File: src/rtl/calc_sequencer.sv
// calc_sequencer: command FIFO plus a four-state sequencer that drives the
// simple_calculator ports (ALU + 8x8 register file). Each command runs one
// ALU operation with optional writeback. The written register is then read
// back and returned as a response over a valid/ready handshake.
// Optional feature macro: CALC_SEQ_STATUS_EN adds sticky status flags and a
// count of completed responses.
module calc_sequencer #(
   parameter int DEPTH = 4,
   parameter int AW    = 2
) (
   input  logic       Clk,
   input  logic       Rst,
   input  logic       cmd_valid,
   output logic       cmd_ready,
   input  logic [3:0] cmd_op,
   input  logic       cmd_sel,
   input  logic [2:0] cmd_rw,
   input  logic [2:0] cmd_rx,
   input  logic [2:0] cmd_ry,
   input  logic [7:0] cmd_imm,
   input  logic       cmd_wb,
   output logic       rsp_valid,
   input  logic       rsp_ready,
   output logic [7:0] rsp_data,
   output logic       rsp_carry,
   output logic       rsp_err,
   output logic       calc_wen,
   output logic [2:0] calc_rw,
   output logic [2:0] calc_rx,
   output logic [2:0] calc_ry,
   output logic       calc_sel,
   output logic [3:0] calc_ctrl,
   output logic [7:0] calc_datain,
   input  logic [7:0] calc_busy,
   input  logic       calc_carry
`ifdef CALC_SEQ_STATUS_EN
   ,
   input  logic       stat_clr,
   output logic       stat_carry,
   output logic       stat_err,
   output logic [7:0] stat_cnt
`endif
);

   typedef struct packed {
      logic [3:0] op;
      logic       sel;
      logic [2:0] rw;
      logic [2:0] rx;
      logic [2:0] ry;
      logic [7:0] imm;
      logic       wb;
   } cmd_t;

   typedef enum logic [1:0] {IDLE, EXEC, READ, RESP} state_t;

   // Highest Ctrl code the ALU accepts as a legal operation.
   localparam logic [3:0]  LAST_LEGAL_OP = 4'd12;
   localparam logic [AW:0] FULL_CNT      = (AW+1)'(DEPTH);

   cmd_t          fifo_mem [DEPTH];
   logic [AW-1:0] wr_ptr_q, wr_ptr_d;
   logic [AW-1:0] rd_ptr_q, rd_ptr_d;
   logic [AW:0]   count_q, count_d;
   state_t        state_q, state_d;
   cmd_t          cur_q, cur_d;
   logic [7:0]    rsp_data_q, rsp_data_d;
   logic          rsp_carry_q, rsp_carry_d;
   logic          rsp_err_q, rsp_err_d;

   logic full, push, pop, legal, wen_exec;
   cmd_t cmd_in;

   assign cmd_in = '{op: cmd_op, sel: cmd_sel, rw: cmd_rw, rx: cmd_rx,
                     ry: cmd_ry, imm: cmd_imm, wb: cmd_wb};

   // FIFO occupancy and pointer arithmetic; full blocks pushes even if a pop happens
   always_comb begin
      full     = (count_q == FULL_CNT);
      push     = cmd_valid && !full;
      pop      = (state_q == IDLE) && (count_q != '0);
      wr_ptr_d = wr_ptr_q + AW'(push);
      rd_ptr_d = rd_ptr_q + AW'(pop);
      count_d  = count_q + (AW+1)'(push) - (AW+1)'(pop);
   end

   // Command storage; no reset needed since occupancy is tracked by count_q
   always_ff @(posedge Clk) begin
      if (push) begin
         fifo_mem[wr_ptr_q] <= cmd_in;
      end
   end

   // Next-state, current command and response capture
   always_comb begin
      state_d     = state_q;
      cur_d       = cur_q;
      rsp_data_d  = rsp_data_q;
      rsp_carry_d = rsp_carry_q;
      rsp_err_d   = rsp_err_q;
      legal       = (cur_q.op <= LAST_LEGAL_OP);
      wen_exec    = cur_q.wb && legal;
      case (state_q)
         IDLE: begin
            if (pop) begin
               cur_d       = fifo_mem[rd_ptr_q];
               rsp_data_d  = 8'h00;
               rsp_carry_d = 1'b0;
               rsp_err_d   = 1'b0;
               state_d     = EXEC;
            end
         end
         EXEC: begin
            rsp_carry_d = legal ? calc_carry : 1'b0;
            rsp_err_d   = !legal;
            rsp_data_d  = 8'h00;
            state_d     = wen_exec ? READ : RESP;
         end
         READ: begin
            rsp_data_d = calc_busy;
            state_d    = RESP;
         end
         RESP: begin
            if (rsp_ready) begin
               state_d = IDLE;
            end
         end
         default: state_d = IDLE;
      endcase
   end

   // State registers with synchronous reset
   always_ff @(posedge Clk) begin
      if (Rst) begin
         state_q     <= IDLE;
         cur_q       <= '0;
         wr_ptr_q    <= '0;
         rd_ptr_q    <= '0;
         count_q     <= '0;
         rsp_data_q  <= 8'h00;
         rsp_carry_q <= 1'b0;
         rsp_err_q   <= 1'b0;
      end else begin
         state_q     <= state_d;
         cur_q       <= cur_d;
         wr_ptr_q    <= wr_ptr_d;
         rd_ptr_q    <= rd_ptr_d;
         count_q     <= count_d;
         rsp_data_q  <= rsp_data_d;
         rsp_carry_q <= rsp_carry_d;
         rsp_err_q   <= rsp_err_d;
      end
   end

   // Calculator drive; write enable and response valid are masked during reset
   // so a command interrupted mid-EXEC never writes and never responds
   always_comb begin
      cmd_ready   = !full;
      calc_wen    = (state_q == EXEC) && wen_exec && !Rst;
      calc_rw     = cur_q.rw;
      calc_rx     = cur_q.rx;
      calc_ry     = (state_q == READ) ? cur_q.rw : cur_q.ry;
      calc_sel    = cur_q.sel;
      calc_ctrl   = cur_q.op;
      calc_datain = cur_q.imm;
      rsp_valid   = (state_q == RESP) && !Rst;
      rsp_data    = rsp_data_q;
      rsp_carry   = rsp_carry_q;
      rsp_err     = rsp_err_q;
   end

`ifdef CALC_SEQ_STATUS_EN
   logic       stat_carry_q, stat_carry_d;
   logic       stat_err_q, stat_err_d;
   logic [7:0] stat_cnt_q, stat_cnt_d;

   // Sticky flags and response count; a clear beats a same-cycle handshake
   always_comb begin
      stat_carry_d = stat_carry_q;
      stat_err_d   = stat_err_q;
      stat_cnt_d   = stat_cnt_q;
      if (stat_clr) begin
         stat_carry_d = 1'b0;
         stat_err_d   = 1'b0;
         stat_cnt_d   = 8'h00;
      end else if (rsp_valid && rsp_ready) begin
         stat_carry_d = stat_carry_q | rsp_carry_q;
         stat_err_d   = stat_err_q | rsp_err_q;
         stat_cnt_d   = stat_cnt_q + 8'd1;
      end
   end

   // Status registers
   always_ff @(posedge Clk) begin
      if (Rst) begin
         stat_carry_q <= 1'b0;
         stat_err_q   <= 1'b0;
         stat_cnt_q   <= 8'h00;
      end else begin
         stat_carry_q <= stat_carry_d;
         stat_err_q   <= stat_err_d;
         stat_cnt_q   <= stat_cnt_d;
      end
   end

   assign stat_carry = stat_carry_q;
   assign stat_err   = stat_err_q;
   assign stat_cnt   = stat_cnt_q;
`endif

endmodule

File: config.mk
export PLATFORM = asap7
export DESIGN_NAME = calc_sequencer
export DESIGN_NICKNAME = d
export VERILOG_FILES = /design/src/rtl/calc_sequencer.sv
export SDC_FILE = /design/constraint.sdc
export NUM_CORES = 1
export LEC_CHECK = 0
export ABC_AREA = 1
export BUFFER_PORTS_ARGS = -buffer_cell BUFx2_ASAP7_75t_R
export CORE_MARGIN = 1
export CORE_UTILIZATION = 50
export CORNER = BC
export CTS_CLUSTER_DIAMETER = 40
export DETAILED_ROUTE_END_ITERATION = 16
export GPL_TIMING_DRIVEN = 0
export PLACE_DENSITY_LB_ADDON = 0.05
export SYNTH_ARGS = -nofsm -noshare
export SYNTH_HDL_FRONTEND = slang
export SYNTH_SLANG_ARGS = --single-unit
File: constraint.sdc
# times in ps, capacitances in fF
create_clock -name Clk -period 440 [get_ports Clk]
set_input_delay 66 -clock Clk [delete_from_list [all_inputs] [get_ports Clk]]
set_output_delay 66 -clock Clk [all_outputs]
set_load 1 [all_outputs]
==> impl_metrics.ini, run 1 <==
[synthesis]
synth_seq_cells = 134
synth_sequential_area_ratio_pct = 42.79
yosys_warnings = 1
post_synthesis_cell_area_um2 = 91.32
synth.lib_cells_used.distinct = 22
syn_nets = 760
syn-instance-count = 723
syn_avg_cell_area_um2 = 0.1263

[place]
place_area_um2 = 99.28
io_buffers = 70
dp_hpwl_um = 1460
pre_cts_slack_ps = 213.1
place_congestion = 0.5489

[die]
floorplan.die.height_um = 15.51
ioPinCount = 71
core.rowCount = 49
start_util_pct = 51.33
core_area_um2 = 177.9
chipWidth_um = 15.51
design.die.area_um2 = 240.7

[drt]
ant_nets = 0
wirelength_um = 2069
dr_wl_m4_um = 210
detail_route.wl_per_cell_um = 2.249
drt_pass1_iterations = 3
remaining_drc_errors = 0
drc_violation_total_after_the_first_tritonroute_iteration = 100
wl_m2_um = 795
avgViaCountPerCell = 6.963
detailroute.wirelength.m3_um = 1021
detailroute.via_count = 6406

[timing]
grt_setup_unrepaired = no
max_freq_ghz = 3.465
final-hold-violation-count = 0
timing.setup.tns_ps = 0
worstMarginPinSlew_ps = 72.33
post-route-period-util_pct = 65.59
min_period_ps = 288.6
worst_slack_ps = 151.4
relSlewSlack_pct = 77.40
finClkSkew_ps = 3.890
setup_viol = 0
final-max-slew-violation-count = 0

[min_path]
timing.hold.worst.start = calc_busy[6]
hold_path_cells = 3
class_of_the_tightest_hold_or_removal_check = input port to flip-flop

[grt]
grt_start_max_net_pins = 17
grt_pass1_wl_um = 3157
grt_pass1_vias = 6124
grt_usage_pct = 10.60
global_route.overflow_total = 0

[final_layout]
n_antenna_cell = 0
num-fill-cells = 977
final_core_utilization_pct = 58.59
post_route_cells_drive_above_1_share_pct = 24.21
area.sequential_um2 = 39.07
design_area_um2 = 104.2
syn2layout_area_growth_pct = 14.13
multiInputGateArea_um2 = 42.49
fin_nets = 849

[clock_tree]
clkLatencyLatePin_ps = 62
clk_transition_reported_paths_ps = 11
postCtsResizedCells = 0
cts_root_buf = BUFx4_ASAP7_75t_R
cts_setup_buffers = 0
cts_hold_repair.buffers = 0
h-tree-depth = 4
cts_tree = built
clkSinkCount = 134
cts_buffer_depth = 2
cts_bufs_inserted = 17

[flow_run]
maxCapViolCount = 0

[power]
total_power_mw = 2.580
peakVddDrop_uv = 5318
power.density_nw_per_um2 = 24760
power.static_leakage_nw = 59.32

[outcome]
outcome = finished, final reports clean

[setup_path]
critPathLaunchType = flip-flop
ff2ff_path_depth = 7
worstPathMaxFanout = 10
worstSetupEndpointType = primary output
r2r-start = count_q[1]
critical_path_data_required_time_ps = 374
critical_path_class = flip-flop to primary output
timing.critical_path.from = state_q[0]
cp.arrival_ps = 223
-- power breakdown --
group | switching, mW | leakage (nW) | internal (mW)
clock network | 0.176 | 4.51 | 0.297
registers | 0.118 | 20.9 | 0.870
logic | 0.616 | 33.9 | 0.503
-- kinds of logic after synthesis --
group	synth area share, %
AO/OA/AOI/OAI	36.24
XOR/XNOR	0.3513
adder cells (fa/ha/maj)	0.2235
buffers and inverters	10.68
flip-flops	42.79
AND/OR/NAND/NOR	9.708
-- routing by layer --
metal / up-vias / share of wire, % / GRT usage (%)
M5: 0 / 2.0 / 2.159
M6: 0 / 0 / 0
M2: 3472 / 38 / 23.97
M1: 2532 / - / -
M4: 47 / 10 / 3.555
M3: 355 / 49 / 21.71
M7: - / 0 / 0
-- worst max-delay path: stages (launching register included) --
cell,delay [ps]
DFFHQNx1_ASAP7_75t_R,49
INVx1_ASAP7_75t_R,21
NOR2x1_ASAP7_75t_R,23
BUFx2_ASAP7_75t_R,33
AO21x1_ASAP7_75t_R,20
BUFx2_ASAP7_75t_R,14
-- Yosys cell counts --
| master | instances | area, µm² |
|---|---|---|
| AO21x1_ASAP7_75t_R | 165 | 14.43 |
| DFFHQNx1_ASAP7_75t_R | 134 | 39.07 |
| OAI21x1_ASAP7_75t_R | 101 | 11.78 |
| INVx1_ASAP7_75t_R | 91 | 3.980 |
| BUFx2_ASAP7_75t_R | 52 | 3.791 |
| NAND2x1_ASAP7_75t_R | 50 | 4.374 |
| AOI21x1_ASAP7_75t_R | 37 | 4.316 |
| NOR2x1_ASAP7_75t_R | 37 | 3.237 |
| OA21x2_ASAP7_75t_R | 24 | 2.449 |
| BUFx3_ASAP7_75t_R | 10 | 0.8748 |
| AND3x1_ASAP7_75t_R | 5 | 0.4374 |
| BUFx6f_ASAP7_75t_R | 4 | 0.5832 |
| AND2x2_ASAP7_75t_R | 2 | 0.1750 |
| BUFx12f_ASAP7_75t_R | 2 | 0.5249 |
| NAND2x2_ASAP7_75t_R | 2 | 0.2916 |
| AND5x1_ASAP7_75t_R | 1 | 0.1166 |
| FAx1_ASAP7_75t_R | 1 | 0.2041 |
| NOR2x2_ASAP7_75t_R | 1 | 0.1458 |
| OA211x2_ASAP7_75t_R | 1 | 0.1166 |
| OR3x1_ASAP7_75t_R | 1 | 0.08748 |
| XNOR2x2_ASAP7_75t_R | 1 | 0.1604 |
| XOR2x2_ASAP7_75t_R | 1 | 0.1604 |
-- area by class of cell --
cell class,instances,share of cell area (%)
Multi-Input combinational cell,430,40.77
Inverter,91,3.819
Tap cell,98,2.742
Sequential cell,134,37.49
Buffer,68,5.540
Clock inverter,1,0.06995
Timing Repair Buffer,70,4.896
Clock buffer,28,4.673
-- registers in the layout (all words and copies together) (netlist names) --
register / flops
rsp_err: 1
calc_datain: 8
rd_ptr_q: 2
calc_rw: 3
state_q: 2
rsp_carry: 1
calc_ctrl: 4
fifo_mem: 92
calc_sel: 1
cur_q: 4
count_q: 3
calc_rx: 3
wr_ptr_q: 2
rsp_data: 8
-- worst paths after layout --
| path | endpoint | slack, ps |
|---|---|---|
| setup / recovery | calc_ry[2] | 151 |
| hold / removal | rsp_data[6] | 21 |
| setup reg to reg | fifo_mem[1][7] | 213 |
| hold reg to reg | fifo_mem[2][16] | 43 |
-- per-stage QoR --
stage	instances	hold slack [ps]
CTS	920	20.01
finish	920	21.27
detailed placement	891	42.57
floorplan	723	41.59
global placement	891	42.31
global route	920	18.12
-- cell usage in the layout, fill, tap and decap left out, drive strengths merged --
cell type	instances
FA	1
AND5	1
AO21	165
OA21	24
NOR2	38
NAND2	52
XOR2	1
OA211	1
BUF	166
OR3	1
AOI21	37
DFFHQN	134
OAI21	101
XNOR2	1
INV	92
AND2	2
AND3	5
(Power assumes the default switching activity.)
==> run 2: changes to the inputs <==
- clock period: 440 -> 278 ps (I/O delays scaled with it)
==> impl_metrics.ini, run 2 (synthesis gave the netlist of run 1 again) <==
[outcome]
outcome = finished, final reports clean

[power]
combPwrFrac_pct = 43.4
p_int_mw = 2.647
pwr-share-seq_pct = 38.3
peakVddDrop_uv = 8425
power_switching_share_pct = 35.20
total_power_mw = 4.085
power.density_nw_per_um2 = 38840
netSwitchingPower_mw = 1.438
power.static_leakage_nw = 59.89
share_clk_of_total_power_pct = 18.3

[setup_path]
r2r-start = count_q[1]
max_stage_delay_ps = 49
worstPathMaxFanout = 10
critPathLaunchType = flip-flop
critical_path_class = flip-flop to primary output
worst_r2r_dst = fifo_mem[1][7]
cp.arrival_ps = 223
ff2ff_path_depth = 7
critical_path.cell_chain = INVx1 -> NOR2x1 -> BUFx2 -> AO21x1 -> BUFx2
worst_path_most_repeated_cell = BUFx2_ASAP7_75t_R
critical_path_data_required_time_ps = 236
worstSetupEndpointType = primary output
critical_path.slowest_cell = DFFHQNx1_ASAP7_75t_R
ff2ff_setup_slack_ps = 52

[drt]
drt_pass1_iterations = 3
ant_nets = 0
dr_wl_m4_um = 202
avgViaCountPerCell = 6.893
drc_violation_total_after_the_first_tritonroute_iteration = 91
detailroute.wirelength.m3_um = 1024
wl_m2_um = 799
wirelength_um = 2069
detail_route.wl_per_cell_um = 2.218
detailroute.via_count = 6431
remaining_drc_errors = 0

[die]
design.die.area_um2 = 240.7
core.rowCount = 49
start_util_pct = 51.33
ioPinCount = 71
core_area_um2 = 177.9
chipWidth_um = 15.51
floorplan.die.height_um = 15.51

[clock_tree]
clk_transition_reported_paths_ps = 11
h-tree-depth = 4
cts_bufs_inserted = 17
clkSinkCount = 134
clkLatencyLatePin_ps = 63
postCtsResizedCells = 0
cts_tree = built
cts_buffer_depth = 2
cts_root_buf = BUFx4_ASAP7_75t_R

[timing]
max_freq_ghz = 3.785
grt_setup_unrepaired = no
final-hold-violation-count = 0
finClkSkew_ps = 3.954
min_period_ps = 264.2
relSlewSlack_pct = 77.33
post-route-period-util_pct = 95.05
timing.setup.tns_ps = 0
final-max-slew-violation-count = 0
worstMarginPinSlew_ps = 72.55
setup_viol = 0

[min_path]
timing.hold.worst.start = cmd_imm[3]
hold_path_cells = 3
holdPathEnd = fifo_mem[1][4]
class_of_the_tightest_hold_or_removal_check = input port to flip-flop

[final_layout]
layout_commonest_cell = AO21x1_ASAP7_75t_R
final_core_utilization_pct = 59.12
largest_register_ffs = 92
top_register = fifo_mem
syn2layout_area_growth_pct = 15.17
n_antenna_cell = 0
design_area_um2 = 105.2
num-fill-cells = 969
post_route_cells_drive_above_1_share_pct = 25.39
fin_nets = 862
most_used_cells_in_the_layout_excluding_fill_and_tap_cells = AO21x1_ASAP7_75t_R (165), BUFx2_ASAP7_75t_R (138), DFFHQNx1_ASAP7_75t_R (134)
final_cell_count_no_fill = 933

[place]
place_area_um2 = 99.28
place_congestion = 0.5489
dp_hpwl_um = 1460
numPlacedInstances = 891
io_buffers = 70

[flow_run]
maxCapViolCount = 0

[grt]
grt_pass1_vias = 6166
global_route.overflow_total = 0
grt_usage_pct = 10.65
grt_pass1_wl_um = 3177
grt_start_max_net_pins = 17
run 2: cell types whose count changed in the layout (fill, tap and decap cells not counted):
| cell | delta |
|---|---|
| BUFx2_ASAP7_75t_R | +13 |
run 2: worst max path at each step:
stage                           from          to  slack, ps
after floorplan           state_q[1]  count_q[2]         64
after global placement    state_q[1]  count_q[2]         54
after detailed placement  state_q[1]  count_q[2]         51
after CTS                 state_q[0]  calc_ry[2]         13
after global routing      state_q[0]  calc_ry[1]          5
final                     state_q[0]  calc_ry[2]         14
run 2: power groups by stage:
stage / logic [mW] / registers (mW) / clock network, mW
after floorplan: 1.52 / 1.56 / 0
after global placement: 1.75 / 1.58 / 0
after detailed placement: 1.77 / 1.59 / 0
after CTS: 1.78 / 1.56 / 0.753
after global routing: 1.86 / 1.58 / 0.775
final: 1.77 / 1.56 / 0.749
run 2: repair_timing:
action                                 4_1_cts  5_1_grt
hold buffers                                10        3
endpoints found under the hold margin       10        5
setup buffers                                0        0
run 2: area by class of cell:
class / instances / area [µm²] / share of cell area, %
buffer: 68 / 5.774 / 5.490
clock buffer: 28 / 4.870 / 4.631
clock inverter: 1 / 0.07290 / 0.06932
inverter: 91 / 3.980 / 3.785
multi-input combinational: 430 / 42.49 / 40.40
sequential: 134 / 39.07 / 37.15
tap: 98 / 2.858 / 2.717
timing repair buffer: 83 / 6.051 / 5.753
run 2: metrics by stage:
| step | hold WS (ps) | worst slack, ps |
|---|---|---|
| 6_report | 2.116 | 13.77 |
| 3_3_place_gp | 42.31 | 53.54 |
| 5_1_grt | 0.4179 | 5.493 |
| 4_1_cts | 0.1476 | 12.56 |
| 2_1_floorplan | 41.59 | 63.79 |
| 3_5_place_dp | 42.57 | 51.10 |
run 2: critical path: cells and delay by family, from the launching register on:
| family | cells | cell delay, ps |
|---|---|---|
| AND/OR/NAND/NOR | 1 | 24 |
| buffers and inverters | 3 | 68 |
| flip-flops | 1 | 49 |
| AO/OA/AOI/OAI | 1 | 20 |
run 2: per-layer routing:
layer	vias up	part of all wire, %	global-route usage, %
M6	0	0	0
M5	2	2.0	2.159
M1	2558	-	-
M3	341	49	21.83
M2	3486	39	24.24
M7	-	0	0
M4	44	9.8	3.393
==> run 3: changes to the inputs <==
- CORE_MARGIN: 1 -> unset
- CORE_UTILIZATION: 50 -> 59
- clock period: 278 -> 275 ps (I/O delays scaled with it)
==> impl_metrics.ini, run 3 (synthesis gave the netlist of run 1 again) <==
[final_layout]
layout_commonest_cell = AO21x1_ASAP7_75t_R
final_core_utilization_pct = 70.83
n_antenna_cell = 0
area.sequential_um2 = 39.07
largest_register_ffs = 92
fin_nets = 859
num-fill-cells = 786
most_used_cells_in_the_layout_excluding_fill_and_tap_cells = AO21x1_ASAP7_75t_R (165), BUFx2_ASAP7_75t_R (135), DFFHQNx1_ASAP7_75t_R (134)
syn2layout_area_growth_pct = 16.54
multiInputGateArea_um2 = 42.49
top_register = fifo_mem
post_route_cells_drive_above_1_share_pct = 25.39

[clock_tree]
h-tree-depth = 4
cts_root_buf = BUFx4_ASAP7_75t_R
postCtsResizedCells = 0
cts_tree = built
cts_bufs_inserted = 17
clkSinkCount = 134
clk_transition_reported_paths_ps = 12
clkLatencyLatePin_ps = 62
cts_buffer_depth = 2

[timing]
setup_viol = 0
min_period_ps = 264.8
finClkSkew_ps = 3.717
max_freq_ghz = 3.777
timing.setup.tns_ps = 0
relSlewSlack_pct = 77.68
post-route-period-util_pct = 96.28
grt_setup_unrepaired = no
final-max-slew-violation-count = 0
worstMarginPinSlew_ps = 71.43
final-hold-violation-count = 0

[drt]
wirelength_um = 2044
ant_nets = 0
detail_route.wl_per_cell_um = 2.210
drt_pass1_iterations = 3
avgViaCountPerCell = 7.135
detailroute.via_count = 6600
drc_violation_total_after_the_first_tritonroute_iteration = 109
remaining_drc_errors = 0

[grt]
grt_busiest_layer = M2
grt_util_m4_pct = 3.452
grt_pass1_vias = 6113
global_route.overflow_total = 0
grtUsagem3_pct = 23.47
grt_pass1_wl_um = 3127
m2_usage_pct = 28.32
grt_usage_pct = 12.05
grt_start_max_net_pins = 17

[power]
netSwitchingPower_mw = 1.486
pwr-share-seq_pct = 36.2
power_switching_share_pct = 34.09
combPwrFrac_pct = 41.4
p_int_mw = 2.873
peakVddDrop_uv = 9682
power.density_nw_per_um2 = 40960
power.static_leakage_nw = 61.59
share_clk_of_total_power_pct = 22.4

[outcome]
outcome = finished, final reports clean

[setup_path]
critical_path_class = flip-flop to primary output
worstPathMaxFanout = 10
timing.critical_path.from = state_q[0]
cp.arrival_ps = 224
critPathCapture = calc_ry[2]
worst_r2r_dst = count_q[2]
worstSetupEndpointType = primary output
r2r-start = state_q[1]
critPathLaunchType = flip-flop
critical_path_data_required_time_ps = 234
ff2ff_setup_slack_ps = 49
ff2ff_path_depth = 9

[place]
io_buffers = 70
dp_hpwl_um = 1430
place_congestion = 0.5782

[die]
floorplan.die.height_um = 14.44
chipWidth_um = 14.44
ioPinCount = 71
design.die.area_um2 = 208.5
start_util_pct = 60.78
core.rowCount = 45
core_area_um2 = 150.2

[flow_run]
maxCapViolCount = 0

[min_path]
class_of_the_tightest_hold_or_removal_check = input port to flip-flop
-- run 3: cell count changes in the layout (fill, tap and decap cells not counted) --
cell / previous run / this run
BUFx12_ASAP7_75t_R: 3 / 6
INVx3_ASAP7_75t_R: 1 / 0
BUFx4f_ASAP7_75t_R: 5 / 3
BUFx24_ASAP7_75t_R: 0 / 3
BUFx2_ASAP7_75t_R: 138 / 135
-- run 3: final cells by class --
| type | instances | area share, % |
|---|---|---|
| clock buffers | 32 | 6.247 |
| flip-flops and latches | 134 | 36.72 |
| multi-input cells | 430 | 39.92 |
| repair buffers | 80 | 5.480 |
| inverters | 91 | 3.740 |
| well taps | 90 | 2.466 |
| plain buffers | 68 | 5.425 |
-- run 3: how the worst min path moves through the flow --
stage	end	cells past startpoint	startpoint
2_1_floorplan	fifo_mem[0][0]	2	fifo_mem[0][0]
4_1_cts	fifo_mem[3][4]	3	cmd_imm[3]
5_1_grt	fifo_mem[1][8]	3	cmd_imm[7]
3_5_place_dp	fifo_mem[2][16]	2	fifo_mem[2][16]
3_3_place_gp	fifo_mem[2][4]	2	fifo_mem[2][4]
6_report	fifo_mem[1][8]	3	cmd_imm[7]
-- run 3: stage by stage --
stage | hold slack, ps | instances | setup WS [ps] | cell area [µm²] | total power [mW]
floorplan | 41.59 | 723 | 60.79 | 91.31 | 3.111
global route | 0.2580 | 925 | 2.109 | 106.4 | 4.478
finish | 1.169 | 925 | 10.24 | 106.4 | 4.359
CTS | 0.4484 | 923 | 9.120 | 106.3 | 4.354
global placement | 42.26 | 883 | 49.66 | 99.04 | 3.366
detailed placement | 42.76 | 883 | 47.03 | 99.04 | 3.395
-- run 3: repair_timing --
item,CTS,global route
endpoints found under the hold margin,8,4
setup buffers,0,0
hold buffers,8,2
-- run 3: worst max-delay path, stage by stage, from the launching register on --
cell and delay [ps]:
DFFHQNx1_ASAP7_75t_R 49, INVx1_ASAP7_75t_R 21, NOR2x1_ASAP7_75t_R 24, BUFx2_ASAP7_75t_R 33, AO21x1_ASAP7_75t_R 20, BUFx2_ASAP7_75t_R 14
-- run 3: metal layers --
layer / share of wire [%] / vias to the layer above / wire length [µm]
M7: 0 / - / 0
M6: 0 / 0 / 0
M5: 3.1 / 2 / 63
M4: 12 / 65 / 245
M3: 47 / 450 / 962
M2: 38 / 3528 / 772
M1: - / 2555 / -
-- run 3: power by group through the flow --
stage | combinational, mW | clock, mW | sequential, mW
2_1_floorplan | 1.53 | 0 | 1.58
6_report | 1.81 | 0.974 | 1.58
3_3_place_gp | 1.77 | 0 | 1.60
4_1_cts | 1.80 | 0.973 | 1.58
5_1_grt | 1.88 | 1.00 | 1.60
3_5_place_dp | 1.79 | 0 | 1.60
